<file path="src/rtl/c17_bist_pkg.sv">
// Shared types and constants for the c17 BIST sequencer.
package c17_bist_pkg;

   typedef enum logic [1:0] {
      IDLE    = 2'd0,
      APPLY   = 2'd1,
      CAPTURE = 2'd2,
      DONE    = 2'd3
   } bist_state_t;

   // LFSR feedback is pat[4] ^ pat[LFSR_TAP]  (x^5 + x^3 + 1)
   localparam int unsigned LFSR_TAP = 2;

   localparam logic [15:0] MISR_POLY = 16'h1021;

   // Position of each c17 input pin within pat
   localparam int unsigned PAT_G1 = 4;
   localparam int unsigned PAT_G2 = 3;
   localparam int unsigned PAT_G3 = 2;
   localparam int unsigned PAT_G6 = 1;
   localparam int unsigned PAT_G7 = 0;

endpackage

</file>
<file path="src/rtl/c17_bist_misr.sv">
// 16-bit multiple-input signature register compacting the 2-bit c17 response.
module c17_bist_misr
   import c17_bist_pkg::*;
(
   input  logic        clk,
   input  logic        rst_n,
   input  logic        clr,
   input  logic        en,
   input  logic [1:0]  din,
   output logic [15:0] sig,
   output logic [15:0] sig_nxt
);

   always_comb begin
      sig_nxt = {sig[14:0], 1'b0} ^ (sig[15] ? MISR_POLY : '0) ^ {14'b0, din};
   end

   always_ff @(posedge clk or negedge rst_n) begin
      if (!rst_n)
         sig <= '0;
      else if (clr)
         sig <= '0;
      else if (en)
         sig <= sig_nxt;
   end

endmodule

</file>
<file path="src/rtl/c17_bist_ctrl.sv">
// BIST sequencer: LFSR pattern source, settle/capture FSM and MISR signature check.
module c17_bist_ctrl
   import c17_bist_pkg::*;
#(
   parameter int unsigned NUM_PATTERNS  = 31,
   parameter int unsigned SETTLE_CYCLES = 1,
   parameter logic [4:0]  LFSR_SEED     = 5'b00001
) (
   input  logic        clk,
   input  logic        rst_n,
   input  logic        start,
   input  logic        abort,
   input  logic [15:0] golden_sig,
   input  logic [1:0]  resp,
   output logic [4:0]  pat,
   output logic        cut_sel,
   output logic        busy,
   output logic        done,
   output logic        pass,
   output logic [15:0] sig
);

   localparam logic [3:0] SETTLE_LAST = 4'(SETTLE_CYCLES - 1);
   localparam logic [7:0] NUM_LAST    = 8'(NUM_PATTERNS);

   bist_state_t state, state_nxt;
   logic [7:0]  pcnt;
   logic [3:0]  scnt;
   logic [15:0] sig_nxt;
   logic        ld, cap, fin, clr_flags;

   always_ff @(posedge clk or negedge rst_n) begin
      if (!rst_n)
         state <= IDLE;
      else
         state <= state_nxt;
   end

   // done/pass are flags rather than state decodes: abort+start in DONE
   // keeps the state but must still drop done.
   always_comb begin
      state_nxt = state;
      ld        = 1'b0;
      cap       = 1'b0;
      fin       = 1'b0;
      clr_flags = 1'b0;
      unique case (state)
         IDLE, DONE: begin
            if (abort) begin
               clr_flags = 1'b1;
            end else if (start) begin
               ld        = 1'b1;
               state_nxt = APPLY;
            end
         end
         APPLY: begin
            if (abort) begin
               clr_flags = 1'b1;
               state_nxt = IDLE;
            end else if (scnt == SETTLE_LAST) begin
               state_nxt = CAPTURE;
            end
         end
         CAPTURE: begin
            if (abort) begin
               clr_flags = 1'b1;
               state_nxt = IDLE;
            end else begin
               cap = 1'b1;
               if (pcnt + 8'd1 == NUM_LAST) begin
                  fin       = 1'b1;
                  state_nxt = DONE;
               end else begin
                  state_nxt = APPLY;
               end
            end
         end
         default: state_nxt = IDLE;
      endcase
   end

   always_ff @(posedge clk or negedge rst_n) begin
      if (!rst_n) begin
         pat  <= LFSR_SEED;
         pcnt <= '0;
         scnt <= '0;
         done <= 1'b0;
         pass <= 1'b0;
      end else begin
         if (ld) begin
            pat  <= LFSR_SEED;
            pcnt <= '0;
            scnt <= '0;
            done <= 1'b0;
            pass <= 1'b0;
         end
         if (clr_flags) begin
            done <= 1'b0;
            pass <= 1'b0;
         end
         if (state == APPLY && !abort)
            scnt <= scnt + 4'd1;
         if (cap) begin
            pat  <= {pat[3:0], pat[4] ^ pat[LFSR_TAP]};
            pcnt <= pcnt + 8'd1;
            scnt <= '0;
         end
         if (fin) begin
            done <= 1'b1;
            pass <= (sig_nxt == golden_sig);
         end
      end
   end

   c17_bist_misr u_misr (
      .clk     (clk),
      .rst_n   (rst_n),
      .clr     (ld),
      .en      (cap),
      .din     (resp),
      .sig     (sig),
      .sig_nxt (sig_nxt)
   );

   always_comb begin
      busy    = (state == APPLY) || (state == CAPTURE);
      cut_sel = busy;
   end

endmodule

</file>
<file path="config.mk">
export PLATFORM = ihp-sg13g2
export DESIGN_NAME = c17_bist_ctrl
export DESIGN_NICKNAME = d
export VERILOG_FILES = /design/src/rtl/c17_bist_pkg.sv /design/src/rtl/c17_bist_misr.sv /design/src/rtl/c17_bist_ctrl.sv
export SDC_FILE = /design/constraint.sdc
export NUM_CORES = 1
export LEC_CHECK = 0
export BUFFER_PORTS_ARGS = -buffer_cell sg13g2_buf_4
export CAP_MARGIN = 0
export CORE_MARGIN = 22
export CORE_UTILIZATION = 32
export DETAILED_ROUTE_END_ITERATION = 12
export PLACE_DENSITY = 0.55
export SETUP_SLACK_MARGIN = 0.2
export SLEW_MARGIN = 20
export SYNTH_ARGS = -nofsm -noshare
export SYNTH_HDL_FRONTEND = slang
export SYNTH_SLANG_ARGS = --single-unit
export TNS_END_PERCENT = 1
</file>
<file path="constraint.sdc">
create_clock -name clk -period 1.25 [get_ports clk]
set_input_delay 0.125 -clock clk [delete_from_list [all_inputs] [get_ports clk]]
set_output_delay 0.125 -clock clk [all_outputs]
set_load 0.02 [all_outputs]
</file>
* Word level (Yosys, flattened, before mapping)
Index checks and enable logic that the tools add are counted.
** Cells by class
- Bitwise gates (word level) :: 3
- Reductions and logical operators :: 11
- $add $sub $neg :: 2
- Equality and inequality tests :: 8
- Muxes and demuxes :: 31
** Operator list (number)
- 16-bit two-way mux :: 2
- 16-bit equality test :: 1
- 8-bit two-way mux :: 2
- 16-bit XOR :: 1
- 16-bit by 2-bit XOR with 16-bit output :: 1
- 1-bit two-way mux :: 14
- 13-bit two-way mux :: 1
- 2-bit two-way mux :: 6
- 4-bit two-way mux :: 3
- 5-bit two-way mux :: 2
- 8-bit by 1-bit adder with 8-bit output, second input constant :: 1
- 8-bit by 5-bit equality test with 1-bit output, second input constant :: 1
- 2-bit case mux with 3 select lines :: 1
- 3-bit nonzero test :: 2
- 4-bit by 1-bit adder with 4-bit output, second input constant :: 1
- 2-bit equality test, second input constant :: 2
- 4-bit logical NOT :: 1
- 2-bit inequality test, second input constant :: 2
- 4-bit OR reduction :: 1
- 3-bit inequality test, second input constant :: 1
- 3-bit AND reduction :: 1
- 2-bit by 1-bit equality test with 1-bit output, second input constant :: 1
- 2-bit logical NOT :: 1
- 2-bit nonzero test :: 1
- other kinds (5) :: 5
** Storage, ports and cells
- Input bits :: 22
- Logic and storage cells :: 62
- Register bits after elaboration :: 37
- Output and inout bits :: 25

* Longest topological paths before layout
Gate-level depths: netlist of run 1.
- Depth in word-level cells :: 6
- Gate-level depth with buffers :: 7
- Gate-level depth less buffers :: 5

* Cells and area by module
From an unflattened synthesis of run 1, not the netlist that was laid out.
** Unflattened totals
- Cells, all modules :: 230
- Area total of the unflattened synthesis :: 3788.4 µm²
** Modules (own cells, without submodules)
- c17_bist_ctrl :: area an instance 2371.4 µm², seq. area each 1028.8 µm², times used 1, cells an instance 149
- c17_bist_misr :: area an instance 1417.0 µm², seq. area each 783.8 µm², times used 1, cells an instance 81

* Worst setup path after synthesis of run 1
OpenSTA, ideal clock, no wires.
- Path type :: register -> register
- From :: register state[1]
- To :: register pcnt[3]
- Cell stages (with the launch flop) :: 7
- Data arrival time :: 0.960 ns
- Path buffers :: 2
- Period minus slack after synthesis :: 1.088 ns
- Library setup time :: 0.128 ns
- Setup slack :: 0.162 ns
- Required time :: 1.122 ns
- Cells stage by stage :: dfrbpq_1 buf_2 xor2_1 nor2_1 buf_1 nand3b_1 o21ai_1
** On the way
- Longest elaborated chain between the ends :: 4
- Elaborated cells on any way between the ends :: 8
- Classes of those cells :: eq/ne: 2; mux: 3; reduce/logical: 3
** RTL lines
- start, declared :: line c17_bist_ctrl.sv:26 : bist_state_t state, state_nxt;
- start signal, assigned :: line c17_bist_ctrl.sv:36 : state <= state_nxt;
- 2-bit equality test / 2-bit logical NOT (equally long branches) :: line c17_bist_ctrl.sv:47 : unique case (state)
- 2-bit OR reduction :: line c17_bist_ctrl.sv:47
- 1-bit two-way mux :: line c17_bist_ctrl.sv:47
- 2-bit nonzero test (no source line)
- end signal, assigned :: line c17_bist_ctrl.sv:105 : pcnt <= pcnt + 8'd1;
- end, declared :: line c17_bist_ctrl.sv:27 : logic [7:0] pcnt;
Several ways; a longest one is shown, not always the timed one.
A chain may end at the register's enable or synchronous reset.

* Worst setup path in the final report of run 1
- From :: register state[1]
- To :: register u_misr.sig[1]
** On the way
- Longest elaborated chain between the ends :: 4
- Elaborated cells on any way between the ends :: 8
- Classes of those cells :: eq/ne: 2; mux: 3; reduce/logical: 3
** RTL lines
- 2-bit equality test / 2-bit logical NOT (equally long branches) :: line c17_bist_ctrl.sv:47
- 2-bit OR reduction :: line c17_bist_ctrl.sv:47
- 1-bit two-way mux :: line c17_bist_ctrl.sv:47
- 16-bit two-way mux / 2-bit nonzero test (equally long branches)
- end signal, assigned :: line c17_bist_misr.sv:24 : sig <= sig_nxt;
- end, declared :: line c17_bist_misr.sv:10 : output logic [15:0] sig,
Several ways; a longest one is shown, not always the timed one.

==> flow_metrics.py, run 1 <==
metrics = {
    "run_status": {
        "status": "completed",
    },
    "setup_path": {
        "crit_slowest_cell": "dfrbpq_2",
        "path_buf_inv": 2,
        "crit_fanout": 8,
        "worstSetupPathType": "flop to flop",
        "critPathTopFamily": "buffers and inverters",
        "critPathMaxStageDelay_ns": 0.24,
        "cp-start-kind": "flop",
        "cp_cell_sequence": "xor2_1 > nor2_2 > buf_1 > buf_1 > nor3_1",
        "required_ns": 1.35,
        "cp.arrival_ns": 1.13,
        "cp_common_cell": "buf_1",
        "critPathCaptureType": "flop",
    },
    "final_layout": {
        "seq_area_um2": 1820,
        "layout-drive-gt1-share_pct": 23.1,
        "fillers": 673,
        "syn_to_final_growth_pct": 28.2,
        "antenna_cells": 0,
        "fin_cells": 295,
        "finish.utilization_pct": 42.2,
        "fin_nets": 316,
        "multi_input_area_um2": 1590,
    },
    "timing": {
        "finalSetupViolCount": 0,
        "max_freq_mhz": 971,
        "rsz0062_at_grt": "true",
        "min_period_ns": 1.03,
        "skew_ns": 0.00804,
        "final_hold_viol_count": 0,
        "max-slew-margin-rel_pct": 90.1,
        "timing.final.crit_share_pct": 82.3,
        "drv_slew": 0,
        "fin_tns_setup_ns": 0,
        "drv_fanout": 0,
        "tightest_slew_ns": 0.249,
    },
    "yosys": {
        "ys_seq_area_share_pct": 51.6,
        "synthFlopType": "dfrbpq_1",
        "synth_top_area_share_pct": 51.6,
        "synth_top_cells_by_area": "dfrbpq_1 (52%), nand2_1 (7.6%), o21ai_1 (6.5%)",
        "synth.net_count": 239,
        "synth_common_cells": "dfrbpq_1 (37), nand2_1 (37), o21ai_1 (25)",
        "yosysTopAreaCell": "dfrbpq_1",
        "yosysWarnings": 1,
        "syn_area_um2": 3510,
        "synth-seq-cells": 37,
        "postSynthAreaPerCell_um2": 16.2,
        "netlist_instances": 217,
        "ys_types": 25,
    },
    "die": {
        "num_io_pins": 47,
        "rows": 27,
        "start_util_pct": 32.9,
        "core_um2": 10700,
        "dieArea_um2": 22100,
        "die_y_um": 149,
        "tap_cells": 0,
        "die_w_um": 149,
    },
    "power": {
        "p_sw_share_pct": 21.5,
        "p_total_w": 0.00295,
        "pwr-share-clk_pct": 18.7,
        "p_per_area_nw_per_um2": 655,
        "combPwrFrac_pct": 18.0,
        "power_switching_w": 0.000635,
        "leakage_nw": 407,
        "vdd_drop_max_uv": 3650,
        "internal-power_w": 0.00232,
        "seqPwrFrac_pct": 63.3,
    },
    "clock_tree": {
        "htree_levels": 3,
        "clockBufferDepth": 2,
        "clk_pin_slew_ns": 0.04,
        "cts.root.buffer_cell": "buf_4",
        "worstSkewPairLatency_ns": 0.23,
        "numCtsBuffers": 9,
        "cts.sinks": 37,
        "cts_tree": "done",
    },
    "grt": {
        "antenna_found_initial": 0,
        "grt_pass1_wl_um": 11300,
        "overflow": 0,
        "grt_max_degree": 9,
        "grt_usage_pct": 4.69,
        "grt_pass1_vias": 1765,
    },
    "drt": {
        "wl_per_cell_um": 24.7,
        "avgViaCountPerCell": 5.62,
        "vias": 1659,
        "totalWireLength_um": 7300,
        "drc": 0,
        "drt-initial-drc-count": 59,
        "dr.pass1.iters": 4,
        "final_antenna_net_count": 0,
    },
    "placement": {
        "port_buffers": 46,
        "finalWeightedCongestion": 0.488,
        "numPlacedInstances": 279,
        "hpwlAfterDp_um": 5730,
    },
    "worst_hold_path": {
        "min_path_type": "input port to asynchronous set/reset pin",
    },
    "flow_run": {
        "max-cap-violations": 0,
    },
}
## cell type report
class,instances,area share (%)
Clock buffer,9,2.90
Inverter,8,0.967
Timing Repair Buffer,76,20.0
Sequential cell,37,40.3
Clock inverter,3,0.363
Multi-Input combinational cell,162,35.4
## final timing paths
path	start	end	slack (ns)	depth (start not counted)
min in group clk	abort	state[1]	0.14	3
worst min-delay path	rst_n	pat[0]	0.11	1
worst min register to register	done	done	0.29	2
worst max-delay path	state[1]	u_misr.sig[1]	0.22	5
worst max register to register	state[1]	u_misr.sig[1]	0.22	5
max in group asynchronous	rst_n	pcnt[6]	0.83	2
## registers in the layout, summed over array words and instances, names as in the netlist
name and count:
state 2, pass 1, pat 5, u_misr.sig 16, done 1, pcnt 8
scnt 4
## power groups by stage
| stage | logic [W] | registers, W | clock network (W) |
|---|---|---|---|
| final | 0.000533 | 0.00187 | 0.000551 |
| after global routing | 0.000580 | 0.00188 | 0.000607 |
| after CTS | 0.000533 | 0.00187 | 0.000575 |
| after detailed placement | 0.000528 | 0.00189 | 0 |
| after global placement | 0.000523 | 0.00189 | 0 |
| after floorplan | 0.000262 | 0.00189 | 0 |
## per-stage QoR
step / setup WS [ns] / cell area (um^2) / hold slack [ns]
final: 0.221 / 4500 / 0.107
after global routing: 0.141 / 4500 / 0.0909
after CTS: 0.184 / 4450 / 0.100
after detailed placement: 0.119 / 4290 / 0.281
after global placement: 0.149 / 4290 / 0.277
after floorplan: 0.193 / 3520 / 0.222
## kinds of logic (layout without fill, tap and decap cells)
logic type             after synthesis  in the layout  share of synthesized area (%)
AO/OA/AOI/OAI                       46             46                           12.2
XOR/XNOR                            24             24                           9.92
buffers and inverters               18             96                           3.56
flip-flops                          37             37                           51.6
multiplexers                         1              1                          0.517
AND/OR/NAND/NOR                     91             91                           22.2
## routing by layer
layer | part of all wire [%] | wire (um) | global-route usage, %
Metal2 | 56 | 4090 | 11.8
Metal3 | 44 | 3190 | 7.46
Metal5 | 0 | 0 | 0
Metal4 | 0.25 | 18 | 0
## timing repair
| item | CTS | global route |
|---|---|---|
| hold buffers | 0 | 0 |
| setup buffers | 1 | 3 |
| setup endpoints to repair | 22 | 27 |
| pin swaps | 1 | 3 |
| gates resized for setup | 2 | 7 |
## cell usage in the layout, fill, tap and decap left out, types with 2 or more instances in the layout
cell type | Yosys | layout
nand2_1 | 37 | 37
buf_4 | 1 | 56
nor2_1 | 15 | 14
buf_2 | 1 | 5
dfrbpq_2 | 0 | 2
nor3_1 | 5 | 5
a21o_1 | 2 | 2
nand4_1 | 2 | 2
a21oi_1 | 16 | 16
buf_1 | 8 | 24
xnor2_1 | 9 | 9
xor2_1 | 15 | 15
nor2_2 | 2 | 3
or2_1 | 2 | 2
o21ai_1 | 25 | 25
or4_1 | 2 | 2
inv_1 | 8 | 11
nand3_1 | 10 | 10
dfrbpq_1 | 37 | 35
a22oi_1 | 3 | 3
nor4_1 | 3 | 2
nand3b_1 | 5 | 5
nand2b_1 | 5 | 4
and2_1 | 2 | 2
(Power assumes the default switching activity.)
==> run 2: changes to the inputs <==
==> constraint.sdc (replaced) <==
create_clock -name clk -period 1.05 [get_ports clk]
set_input_delay 0.105 -clock clk [delete_from_list [all_inputs] [get_ports clk]]
set_output_delay 0.105 -clock clk [all_outputs]
set_load 0.02 [all_outputs]
==> flow_metrics.py, run 2 (synthesis gave the netlist of run 1 again) <==
metrics = {
    "timing": {
        "min_period_ns": 0.961,
        "max-slew-margin-rel_pct": 90.8,
        "max_freq_mhz": 1040,
        "fin_tns_setup_ns": 0,
        "drv_fanout": 0,
        "skew_ns": 0.00663,
        "rsz0062_at_grt": "true",
        "final_hold_viol_count": 0,
        "timing.final.crit_share_pct": 91.6,
        "tightest_slew_ns": 0.230,
        "drv_slew": 0,
        "finalSetupViolCount": 0,
    },
    "clock_tree": {
        "htree_levels": 3,
        "cts.root.buffer_cell": "buf_4",
        "numCtsBuffers": 9,
        "clk_pin_slew_ns": 0.04,
        "cts.sinks": 37,
        "worstSkewPairLatency_ns": 0.22,
        "hold_buffers": 0,
        "cts_tree": "done",
        "clockBufferDepth": 2,
    },
    "die": {
        "die_w_um": 149,
        "rows": 27,
        "num_io_pins": 47,
        "core_um2": 10700,
        "tap_cells": 0,
        "die_y_um": 149,
        "start_util_pct": 32.9,
        "dieArea_um2": 22100,
    },
    "placement": {
        "finalWeightedCongestion": 0.482,
        "port_buffers": 46,
        "numPlacedInstances": 288,
        "hpwlAfterDp_um": 5880,
        "placement.cell_area_um2": 4410,
    },
    "final_layout": {
        "antenna_cells": 0,
        "final_common_cell": "buf_4",
        "fin_nets": 323,
        "layout-drive-gt1-share_pct": 26.5,
        "postLayoutCellArea_um2": 4660,
        "fin_cells": 302,
        "top_register": "u_misr.sig",
        "syn_to_final_growth_pct": 32.5,
        "reg.largest.list": "u_misr.sig (16), pcnt (8), pat (5)",
        "layout.cells.most_common_list": "buf_4 (59), nand2_1 (37), dfrbpq_1 (32), o21ai_1 (25), buf_1 (23)",
        "largest_reg_flops": 16,
    },
    "power": {
        "power_switching_w": 0.000770,
        "p_sw_share_pct": 21.6,
        "pwr-share-clk_pct": 18.3,
        "p_total_w": 0.00357,
        "leakage_nw": 400,
        "p_per_area_nw_per_um2": 767,
        "combPwrFrac_pct": 20.2,
        "internal-power_w": 0.00280,
        "seqPwrFrac_pct": 61.5,
        "vdd_drop_max_uv": 4100,
    },
    "drt": {
        "dr.pass1.iters": 4,
        "final_antenna_net_count": 0,
        "avgViaCountPerCell": 5.66,
        "vias": 1708,
        "drc": 0,
        "totalWireLength_um": 7440,
        "wl_per_cell_um": 24.6,
        "drt-initial-drc-count": 57,
    },
    "setup_path": {
        "crit_fanout": 5,
        "required_ns": 1.16,
        "worstSetupPathType": "flop to flop",
        "critPathCaptureType": "flop",
        "cp-start-kind": "flop",
        "cp.arrival_ns": 1.07,
    },
    "flow_run": {
        "max-cap-violations": 0,
    },
    "grt": {
        "overflow": 0,
        "grt_max_degree": 9,
        "antenna_found_initial": 0,
        "grt_pass1_vias": 1821,
        "grt_usage_pct": 4.77,
        "grt_pass1_wl_um": 11600,
    },
    "run_status": {
        "status": "completed",
    },
    "worst_hold_path": {
        "min_path_type": "input port to asynchronous set/reset pin",
    },
}
## run 2: cell count changes in the layout (fill, tap and decap cells not counted), moves of 3 or more
cell | previous run | this run
buf_8 | 0 | 4
buf_4 | 56 | 59
dfrbpq_1 | 35 | 32
dfrbpq_2 | 2 | 5
## run 2: stage by stage
| stage | hold WS (ns) | setup WS [ns] | utilization, % |
|---|---|---|---|
| floorplan | 0.202 | 0.0389 | - |
| global placement | 0.277 | 0.0925 | 41.3 |
| detailed placement | 0.278 | 0.0786 | 41.3 |
| CTS | 0.0995 | 0.120 | 43.4 |
| global route | 0.0883 | 0.00858 | 43.6 |
| finish | 0.101 | 0.0886 | 43.6 |
## run 2: final cells by class
class                   instances  area (um^2)
repair buffers                 83         1040
clock inverters                 3         16.3
clock buffers                   9          131
multi-input cells             162         1600
fillers                       679         6020
inverters                       8         43.5
flip-flops and latches         37         1820
## run 2: metal layers
layer   global-route usage [%]  routed length (um)
Metal2                    12.1                4080
Metal3                    7.50                3300
Metal4                       0                  62
Metal5                       0                   0
## run 2: repair_timing
action | 4_1_cts | 5_1_grt
pin swaps | 6 | 3
setup endpoints to repair | 34 | 37
setup buffers | 2 | 0
gates resized for setup | 17 | 2
cloned | 0 | 0
## run 2: worst paths after layout
| kind | startpoint | to | slack, ns | cells after the start |
|---|---|---|---|---|
| setup / recovery | pcnt[3] | pcnt[7] | 0.09 | 5 |
| hold / removal | rst_n | u_misr.sig[7] | 0.10 | 1 |
| setup reg to reg | pcnt[3] | pcnt[7] | 0.09 | 5 |
| hold reg to reg | done | done | 0.29 | 2 |
| max in group asynchronous | rst_n | u_misr.sig[1] | 0.65 | 2 |
| min in group clk | abort | state[1] | 0.13 | 3 |
## run 2: worst max-delay path, stage by stage, from the launching register on
cell and delay [ns]:
dfrbpq_2 0.21, and4_1 0.19, and2_2 0.14, nand3_1 0.12
a21oi_1 0.13, o21ai_1 0.07
## run 2: power by group through the flow
stage | combinational, W | clock, W | sequential, W
final | 0.000721 | 0.000652 | 0.00220
after global routing | 0.000785 | 0.000727 | 0.00221
after CTS | 0.000721 | 0.000679 | 0.00220
after detailed placement | 0.000697 | 0 | 0.00222
after global placement | 0.000693 | 0 | 0.00222
after floorplan | 0.000326 | 0 | 0.00225
